===== config.mk =====
export PLATFORM = asap7
export DESIGN_NAME = gray_sweep_ctrl
export DESIGN_NICKNAME = d
export VERILOG_FILES = /design/src/rtl/gray_sweep_pkg.sv /design/src/rtl/gray_adj_check.sv /design/src/rtl/gray_sweep_ctrl.sv
export SDC_FILE = /design/constraint.sdc
export NUM_CORES = 1
export LEC_CHECK = 0
export BUFFER_PORTS_ARGS = -buffer_cell BUFx2_ASAP7_75t_R
export CORE_MARGIN = 1
export CORE_UTILIZATION = 41
export CORNER = BC
export DETAILED_ROUTE_END_ITERATION = 12
export MAX_ROUTING_LAYER = M5
export SLEW_MARGIN = 20
export SYNTH_ARGS = -nofsm -noshare
export SYNTH_HDL_FRONTEND = slang
export SYNTH_SLANG_ARGS = --single-unit

===== constraint.sdc =====
# times in ps, capacitances in fF
create_clock -name clk -period 580 [get_ports clk]
set_input_delay 0 -clock clk [delete_from_list [all_inputs] [get_ports clk]]
set_output_delay 0 -clock clk [all_outputs]
set_load 0.5 [all_outputs]

===== src/rtl/gray_sweep_pkg.sv =====
// rtl/gray_sweep_pkg.sv - shared types and Gray-code helpers for the sweep controller
package gray_sweep_pkg;

    typedef enum logic {
        ST_IDLE,
        ST_RUN
    } state_t;

    // Helpers operate on a 32-bit container; callers zero-extend WIDTH-bit codes.
    localparam int CODE_W_MAX = 32;

    function automatic logic [CODE_W_MAX-1:0] bin2gray(input logic [CODE_W_MAX-1:0] b);
        return b ^ (b >> 1);
    endfunction

    function automatic int unsigned popcount(input logic [CODE_W_MAX-1:0] v);
        int unsigned n;
        n = 0;
        for (int i = 0; i < CODE_W_MAX; i++) begin
            n += 32'(v[i]);
        end
        return n;
    endfunction

endpackage


===== src/rtl/gray_adj_check.sv =====
// rtl/gray_adj_check.sv - sticky checker for Gray mapping and single-bit adjacency
module gray_adj_check
    import gray_sweep_pkg::*;
#(
    parameter int WIDTH = 4
) (
    input  logic             clk,
    input  logic             rst,
    input  logic             clr,
    input  logic             chk_en,
    input  logic [WIDTH-1:0] b,
    input  logic [WIDTH-1:0] g_new,
    input  logic [WIDTH-1:0] g_prev,
    input  logic             first,
    output logic             err
);

    logic [CODE_W_MAX-1:0] b_ext;
    logic [CODE_W_MAX-1:0] g_new_ext;
    logic [CODE_W_MAX-1:0] g_prev_ext;
    logic                  map_bad;
    logic                  adj_bad;

    assign b_ext      = CODE_W_MAX'(b);
    assign g_new_ext  = CODE_W_MAX'(g_new);
    assign g_prev_ext = CODE_W_MAX'(g_prev);

    // The converter must produce b ^ (b>>1); consecutive results must differ in exactly one bit.
    assign map_bad = (bin2gray(b_ext) != g_new_ext);
    assign adj_bad = (popcount(g_new_ext ^ g_prev_ext) != 1);

    // Sticky error: set by any failing emit, cleared only by reset or an accepted start.
    always_ff @(posedge clk) begin
        if (rst || clr) begin
            err <= 1'b0;
        end else if (chk_en && (map_bad || (!first && adj_bad))) begin
            err <= 1'b1;
        end
    end

endmodule


===== src/rtl/gray_sweep_ctrl.sv =====
// rtl/gray_sweep_ctrl.sv - sweeps a binary code range through an external Gray converter
module gray_sweep_ctrl
    import gray_sweep_pkg::*;
#(
    parameter int WIDTH   = 4,
    parameter int DWELL_W = 8
) (
    input  logic               clk,
    input  logic               rst,
    input  logic               start,
    input  logic               abort,
    input  logic               step_mode,
    input  logic               step,
    input  logic [DWELL_W-1:0] dwell,
    input  logic [WIDTH-1:0]   start_val,
    input  logic [WIDTH-1:0]   end_val,
    output logic [WIDTH-1:0]   b_out,
    input  logic [WIDTH-1:0]   g_in,
    output logic [WIDTH-1:0]   g_out,
    output logic               g_valid,
    output logic               busy,
    output logic               done,
    output logic               err
);

    state_t             state;
    logic [DWELL_W-1:0] dwell_cnt;
    logic [DWELL_W-1:0] lat_dwell;
    logic [WIDTH-1:0]   lat_end;
    logic               lat_step_mode;
    logic               first;

    logic               emit;
    logic               run_emit;
    logic               accept_start;

    // Step mode advances on request; auto mode advances once the dwell count is reached.
    assign emit         = lat_step_mode ? step : (dwell_cnt == lat_dwell);
    assign run_emit     = (state == ST_RUN) && !abort && emit;
    assign accept_start = (state == ST_IDLE) && start;

    // Controller FSM with dwell counter, code counter and registered outputs.
    always_ff @(posedge clk) begin
        if (rst) begin
            state         <= ST_IDLE;
            b_out         <= '0;
            g_out         <= '0;
            dwell_cnt     <= '0;
            lat_dwell     <= '0;
            lat_end       <= '0;
            lat_step_mode <= 1'b0;
            first         <= 1'b0;
            g_valid       <= 1'b0;
            busy          <= 1'b0;
            done          <= 1'b0;
        end else begin
            g_valid <= 1'b0;
            done    <= 1'b0;
            case (state)
                ST_IDLE: begin
                    if (start) begin
                        lat_dwell     <= dwell;
                        lat_end       <= end_val;
                        lat_step_mode <= step_mode;
                        b_out         <= start_val;
                        dwell_cnt     <= '0;
                        first         <= 1'b1;
                        busy          <= 1'b1;
                        state         <= ST_RUN;
                    end
                end
                ST_RUN: begin
                    if (abort) begin
                        // Abort wins over any emit; g_out keeps the last result.
                        busy  <= 1'b0;
                        state <= ST_IDLE;
                    end else if (emit) begin
                        g_out     <= g_in;
                        g_valid   <= 1'b1;
                        dwell_cnt <= '0;
                        first     <= 1'b0;
                        b_out     <= b_out + WIDTH'(1);
                        if (b_out == lat_end) begin
                            done  <= 1'b1;
                            busy  <= 1'b0;
                            state <= ST_IDLE;
                        end
                    end else if (!lat_step_mode) begin
                        dwell_cnt <= dwell_cnt + DWELL_W'(1);
                    end
                end
                default: state <= ST_IDLE;
            endcase
        end
    end

    gray_adj_check #(
        .WIDTH (WIDTH)
    ) u_check (
        .clk    (clk),
        .rst    (rst),
        .clr    (accept_start),
        .chk_en (run_emit),
        .b      (b_out),
        .g_new  (g_in),
        .g_prev (g_out),
        .first  (first),
        .err    (err)
    );

endmodule


### Word level (Yosys, flattened, before mapping)

Index checks and enable logic that the tools add are counted.

* $add $sub $neg: 33
* eq/ne operators: 10
* mux-type cells: 25
* bitwise gates (word level): 5
* reductions and logical operators: 16

Operator list (number)
* $add A32 B1 Y32 const B: 28
* $add A32 B1 Y32: 2
* $mux W8: 4
* $ne A32 B1 Y1 const B: 1
* $ne A32 B4 Y1: 1
* $pmux W8 S2: 1
* $mux W1: 13
* $mux W4: 3
* $reduce_and A3 Y1: 4
* $ne A3 B2 Y1 const B: 3
* $add A8 B1 Y8 const B: 1
* $eq A8 B8 Y1: 1
* $pmux W4 S2: 1
* $pmux W1 S2: 3
* $logic_and A1 B1 Y1: 5
* $add A4 B1 Y4 const B: 1
* $eq A4 B4 Y1: 1
* $ne A2 B2 Y1 const B: 2
* $reduce_or A4 Y1: 1
* $xor A4 B3 Y4: 1
* $xor A4 B4 Y4: 1
* $not A1 Y1: 3
* $reduce_or A3 Y1: 1
* $add A1 B1 Y2: 1
* other kinds (4): 6

* register bits: 35
* output and inout bits: 12
* logic and storage cells: 101

### Logic depth before layout (Yosys ltp)

Gate-level depths: netlist (run 1).

* depth in word-level cells: 36
* mapped depth: 7

### Cells and area by module

A second synthesis (run 1) with hierarchy kept.

* cells, all modules: 238
* area, all modules: 30.268 µm²

Modules (own cells, without submodules)
* gray_sweep_ctrl: times used 1, cells an instance 211, area an instance 26.988 µm²
* gray_adj_check: times used 1, cells an instance 27, area an instance 3.280 µm²

### Worst setup path before layout (run 1)

Ideal clock, no wire load.

* path kind: reg-to-reg
* start point: reg dwell_cnt[5]
* end point: reg b_out[3]
* library setup time: 8.8 ps
* arrival time: 191.6 ps
* slack: 379.5 ps
* cell stages (with the launch flop): 7
* cell sequence: DFFHQNx1 -> XOR2x2 -> OR5x1 -> OAI21x1 -> BUFx6f -> AOI211x1 -> OR3x2

* cells in the longest elaborated chain, start to end: 4

RTL lines
* start: declaration: RTL line gray_sweep_ctrl.sv:27 `logic [DWELL_W-1:0] dwell_cnt;`
* start signal: assignment: RTL line gray_sweep_ctrl.sv:89 `dwell_cnt <= dwell_cnt + DWELL_W'(1);`
* $eq A8 B8 Y1: RTL line gray_sweep_ctrl.sv:38 `assign emit = lat_step_mode ? step : (dwell_cnt == lat_dwell);`
* $mux W1: RTL line gray_sweep_ctrl.sv:38
* $ne A2 B1 Y1 (no line)
* $reduce_and A3 Y1 (no line)
* end signal: assignment: RTL line gray_sweep_ctrl.sv:65 `b_out <= start_val;`
* end signal: assignment: RTL line gray_sweep_ctrl.sv:82 `b_out <= b_out + WIDTH'(1);`
* end: declaration: RTL line gray_sweep_ctrl.sv:17 `output logic [WIDTH-1:0] b_out,`

Every way passes these cells.
A chain may end at the register's enable or synchronous reset.

### Final worst setup path (run 1)

* start point: reg state
* end point: reg dwell_cnt[2]

* cells in the longest elaborated chain, start to end: 3
* elaborated cells between the ends (all ways): 6
* those cells by class: eq/ne (3); mux (1); bitwise (1); reduce/logical (1)

RTL lines
* start: declaration: RTL line gray_sweep_ctrl.sv:26 `state_t state;`
* start signal: assignment: RTL line gray_sweep_ctrl.sv:45 `state <= ST_IDLE;`
* start signal: assignment: RTL line gray_sweep_ctrl.sv:69 `state <= ST_RUN;`
* start signal: assignment: RTL line gray_sweep_ctrl.sv:76 `state <= ST_IDLE;`
* $not A1 Y1 (no line)
* $ne A2 B2 Y1 (no line)
* $reduce_and A3 Y1 (no line)

Parallel ways exist; a longest one is shown, timed or not.

==> results of run 1 <==
logic make-up after synthesis:
family | share of synthesized area, %
AO/OA/AOI/OAI | 24.6
XOR/XNOR | 10.8
buffers and inverters | 8.39
flip-flops | 34.1
AND/OR/NAND/NOR | 22.1
synth_stat cells (all sizes together), types with 2 or more instances:
cell and n:
XNOR2 7, OR5 2, OR4 5, DFFHQN 35, XOR2 13, AND3 12, BUF 16, INV 24
NAND2 19, AND2 7, AOI21 4, AOI211 6, NOR2 12, OA211 20, OR2 6, OA21 7
AO32 3, OAI21 4, AO21 17, OR3 6
worst min path at each step:
stage / endpoint / slack (ps) / cells after the start
4_1_cts: state$_SDFF_PP0_ / 0.4 / 4
3_5_place_dp: busy$_SDFFE_PP0P_ / 22 / 3
5_1_grt: lat_end[0]$_SDFFE_PP0P_ / 0.4 / 4
2_1_floorplan: busy$_SDFFE_PP0P_ / 4 / 2
6_report: state$_SDFF_PP0_ / 1 / 4
3_3_place_gp: busy$_SDFFE_PP0P_ / 22 / 3
layout make-up:
class | count | area [um2] | share of cell area (%)
clock buffer | 7 | 0.714 | 1.95
clock inverter | 1 | 0.0729 | 0.198
inverter | 24 | 1.05 | 2.86
multi-input combinational | 156 | 17.2 | 46.8
sequential | 35 | 10.2 | 27.8
tap | 62 | 1.81 | 4.92
timing repair buffer | 78 | 5.69 | 15.5
stage by stage:
step | total power [uW] | hold WS (ps) | setup slack [ps]
final | 221 | 1.11 | 317
after detailed placement | 157 | 21.7 | 305
after global placement | 157 | 21.8 | 310
after floorplan | 150 | 3.57 | 380
after global routing | 227 | 0.399 | 302
after CTS | 222 | 0.391 | 310
registers in the layout, indices dropped and copies added, names as in the netlist:
signal and cells:
lat_end 4, dwell_cnt 8, g_out 4, lat_dwell 8
busy 1, lat_step_mode 1, b_out 4, done 1
first 1, g_valid 1, state 1, u_check.err 1
timing repair:
action | CTS | global route
setup buffers | 0 | 0
hold buffers | 41 | 0
endpoints found under the hold margin | 28 | 0
power breakdown:
| part | internal [uW] | switching [uW] | total (uW) |
|---|---|---|---|
| Combinational | 31.9 | 23.7 | 55.7 |
| Sequential | 96.8 | 6.75 | 104 |
| Clock | 28.3 | 33.0 | 61.3 |
| Total | 157 | 63.4 | 221 |
tightest hold or removal path: stages:
cell and delay [ps]:
BUFx2 11, OR2x2 17, AO21x1 17, AOI21x1 8
metal layers:
metal  global-route usage [%]  part of all wire (%)  vias to the layer above  wire [um]
M4                       2.41                   6.3                       26         36
M7                          -                     0                        -          0
M3                       14.1                    49                       92        282
M6                          -                     0                        0          0
M5                       2.17                   3.8                        0         22
M2                       13.9                    40                     1182        230
M1                          -                     -                      930          -
==> impl_metrics.tcl, run 1 <==
set metrics [dict create \
    drtIter0Drc 42 \
    grt_pass1_wl_um 969 \
    rsz0062_at_grt "false" \
    wire_per_inst_um 1.58 \
    drv_slew 0 \
    cts_buffer_depth 2 \
    synth_cell_types 30 \
    grt_max_degree 32 \
    crit_slowest_cell "NAND2x1" \
    path_depth 5 \
    clock-sinks 35 \
    clk_latency_ps 39 \
    dp_cells 314 \
    finalNonFillerCells 363 \
    core_um2 71.0 \
    drc_errors 0 \
    die_y_um 10.5 \
    critPathTopFamily "simple AND/OR/NAND/NOR gates" \
    leakagePower_uw 0.0224 \
    track_usage_pct 8.75 \
    overflow 0 \
    max_cap_violations 0 \
    finish.utilization_pct 51.8 \
    antenna_cells 0 \
    numCtsBuffers 5 \
    r2r-start "state$_SDFF_PP0_" \
    place_congestion 0.557 \
    syn_area_per_cell_um2 0.129 \
    crit_chain "NAND2x1, OA21x2, OR4x1, AOI211x1, OA21x2" \
    pin_count 38 \
    rows 31 \
    vias_per_cell 6.14 \
    netlist_area_um2 29.9 \
    slowest_delay_ps 99 \
    p_per_area_nw_per_um2 6000 \
    ys_ff_latch 35 \
    cts_tree "built" \
    ff2ff_path_depth 5 \
    drt_first_pass_iters 3 \
    area_delta_synth_final_pct 22.8 \
    arrival_ps 305 \
    path_clk_slew_ps 26 \
    layout_commonest_cell "BUFx2" \
    ys.flop_type "DFFHQNx1" \
    period_needed_ps 263 \
    slew_headroom_pct 38.2 \
    cp-start-kind "flip-flop" \
    cp-endpoint "dwell_cnt[2]$_SDFFE_PP0P_" \
    synth_top_area_share_pct 34.1 \
    yosys_warnings 1 \
    dp_hpwl_um 403 \
    vias 2230 \
    initial_core_util_pct 42.1 \
    num-fill-cells 418 \
    peakVddDrop_mv 1.21 \
    synth_seq_area_share_pct 34.1 \
    root_buffer "BUFx2" \
    max_freq_ghz 3.80 \
    htreeDepth 2 \
    final_nets 326 \
    ys_async_sr_fraction_pct 0 \
    dieArea_um2 111 \
    ant_nets 0 \
    setup_viol 0 \
    hp-start "abort" \
    setup_tns_ps 0 \
    synthTopCellsByArea "DFFHQNx1, OA211x2, XOR2x2, NAND2x1, AO21x1" \
    port_buffers 37 \
    cp-end-kind "flip-flop" \
    r2r-end "dwell_cnt[2]$_SDFFE_PP0P_" \
    yosysTopAreaCell "DFFHQNx1" \
    drive_above_1_share_pct 49.8 \
    fin_crit_sh_pct 45.3 \
    required_ps 622 \
    worst-slew-pin-transition_ps 198 \
    syn-num-nets 257 \
    final_cell_mix "BUFx2, DFFHQNx1, INVx1" \
    hold_viol 0 \
    stdcell_area_um2 36.7 \
    hold_path.class "primary input to flip-flop" \
    status "finished clean" \
    r2r_setup_slack_ps 317 \
    drt_wl_total_um 572 \
    die_x_um 10.5 \
    path_common_cell "OA21x2" \
    synthCells 231 \
    crit_buf_inv 0 \
    dpl_cell_area_um2 33.0 \
    clock_skew_ps 3.82 \
    first_global_vias 2222 \
    crit_type "flip-flop to flip-flop" \
    crit_start "state$_SDFF_PP0_" \
    cp_max_fo 31 \
    cts_resized 0 \
]
Note: power is estimated with default switching activity, not from simulation.
==> inputs of run 2 (changes only) <==
==> constraint.sdc (replaced) <==
# times in ps, capacitances in fF
create_clock -name clk -period 230 [get_ports clk]
set_input_delay 0 -clock clk [delete_from_list [all_inputs] [get_ports clk]]
set_output_delay 0 -clock clk [all_outputs]
set_load 0.5 [all_outputs]
==> run 2 against run 1 <==
Clock skew rose by 0.10 ps; total power rose to 2.7 times the previous value; register-to-register slack got worse by 300 ps; clock power rose to 3.0 times the previous value; largest cell class unchanged; largest power group unchanged; routed wire length rose by 4.5%; sequential power rose to 2.5 times the previous value; count of clock-buffer cells in the layout fell by 1; die area did not move; global-route usage rose by 0.10 points; critical path type unchanged.
==> impl_metrics.tcl, run 2 (same netlist as run 1, synthesis figures left out) <==
set metrics [dict create \
    swShare_pct 28.8 \
    crit_buf_inv 2 \
    drv_slew 0 \
    drt_first_pass_iters 2 \
    core_um2 71.0 \
    setup_tns_ps 0 \
    leakagePower_uw 0.0237 \
    root_buffer "BUFx2" \
    pin_count 38 \
    place_congestion 0.592 \
    setup_viol 0 \
    drt_wl_total_um 598 \
    combPwrFrac_pct 25.1 \
    path_clk_slew_ps 28 \
    required_ps 264 \
    final_nets 340 \
    peakVddDrop_mv 4.33 \
    overflow 0 \
    vias 2317 \
    clock-sinks 35 \
    drive_above_1_share_pct 52.1 \
    grt_max_degree 31 \
    cp-end-kind "flip-flop" \
    clkPwrFrac_pct 31.0 \
    crit_start "dwell_cnt[6]$_SDFFE_PP0P_" \
    numCtsBuffers 5 \
    dpl_cell_area_um2 33.7 \
    rows 31 \
    slowest_delay_ps 50 \
    p_seq_share_pct 43.9 \
    max_freq_ghz 4.75 \
    wire_per_inst_um 1.59 \
    hold_viol 0 \
    vias_per_cell 6.15 \
    ant_nets 0 \
    area_delta_synth_final_pct 27.2 \
    initial_core_util_pct 42.1 \
    num-fill-cells 394 \
    drtIter0Drc 48 \
    grt_pass1_wl_um 988 \
    period_needed_ps 210 \
    hold_path.class "primary input to flip-flop" \
    port_buffers 37 \
    antenna_cells 0 \
    drc_errors 0 \
    clk_latency_ps 41 \
    max_cap_violations 0 \
    hp-start "end_val[3]" \
    status "finished clean" \
    crit_slowest_cell "DFFHQNx1" \
    first_global_vias 2260 \
    worst-slew-pin-transition_ps 80.2 \
    p_int_uw 421 \
    die_y_um 10.5 \
    final_cell_mix "BUFx2, DFFHQNx1, INVx1" \
    cp_max_fo 17 \
    track_usage_pct 8.85 \
    r2r_setup_slack_ps 20 \
    r2r-start "dwell_cnt[6]$_SDFFE_PP0P_" \
    reg.largest.list "dwell_cnt x8, lat_dwell x8" \
    htreeDepth 2 \
    p_sw_uw 170 \
    stdcell_area_um2 38.0 \
    clock_skew_ps 3.93 \
    cts_buffer_depth 2 \
    dp_hpwl_um 421 \
    arrival_ps 244 \
    multi_input_area_um2 17.2 \
    cts_tree "built" \
    p_per_area_nw_per_um2 15600 \
    slew_headroom_pct 74.9 \
    critPathTopFamily "simple AND/OR/NAND/NOR gates" \
    dieArea_um2 111 \
    die_x_um 10.5 \
    cp-start-kind "flip-flop" \
    crit_chain "XOR2x2, OR5x1, OAI21x1, BUFx3, NAND2x1, AOI221x1, BUFx2" \
    layout_commonest_cell "BUFx2" \
    fin_crit_sh_pct 91.4 \
    rsz0062_at_grt "false" \
    regArea_um2 10.2 \
    crit_type "flip-flop to flip-flop" \
]
==> run 2: cell count changes in the layout (fill, tap and decap cells not counted), sizes merged <==
cell / before / now
BUF: 85 / 98
INV: 25 / 26
==> run 2: area by class of cell <==
class                   instances  area share [%]
inverters                      24            2.76
clock buffers                   6            2.11
well taps                      62            4.75
multi-input cells             156            45.2
repair buffers                 92            17.9
clock inverters                 2           0.383
flip-flops and latches         35            26.8
==> run 2: final timing paths <==
check / to / cells past startpoint
min reg2reg: u_check.err$_SDFFE_PP0P_ / 1
max: b_out[0]$_SDFFE_PP0P_ / 7
max reg2reg: b_out[0]$_SDFFE_PP0P_ / 7
min: lat_end[3]$_SDFFE_PP0P_ / 4
==> run 2: metal layers <==
| metal | track usage, % | vias to the layer above | routed length, um |
|---|---|---|---|
| M1 | - | 958 | - |
| M2 | 14.0 | 1241 | 238 |
| M3 | 14.5 | 93 | 303 |
| M4 | 2.01 | 25 | 32 |
| M5 | 2.36 | 0 | 24 |
| M6 | - | 0 | 0 |
| M7 | - | - | 0 |
==> run 2: what timing repair did <==
action / 4_1_cts / 5_1_grt
endpoints found under the hold margin: 27 / 1
setup buffers: 0 / 0
resized for setup: 0 / 0
hold buffers: 46 / 1
==> run 2: stage by stage <==
step                util (%)  power [uW]  worst slack [ps]  cells  hold WS, ps
floorplan                  -         377              29.5    231         3.57
global placement        47.4         399              25.5    322         20.0
detailed placement      47.4         399              23.5    322         20.5
CTS                     53.5         593              20.0    376        0.439
global route            53.6         607              10.0    377       0.0346
finish                  53.6         592              19.7    377         1.36
==> run 2: tightest hold or removal path, stage by stage <==
cell,delay (ps)
BUFx2,10
BUFx2,12
BUFx2,12
OA211x2,21
==> run 2: power by group through the flow <==
| stage | sequential, uW | combinational [uW] | clock (uW) |
|---|---|---|---|
| 2_1_floorplan | 262 | 115 | 0 |
| 3_3_place_gp | 269 | 130 | 0 |
| 3_5_place_dp | 269 | 130 | 0 |
| 4_1_cts | 260 | 148 | 184 |
| 5_1_grt | 261 | 155 | 190 |
| 6_report | 260 | 149 | 183 |
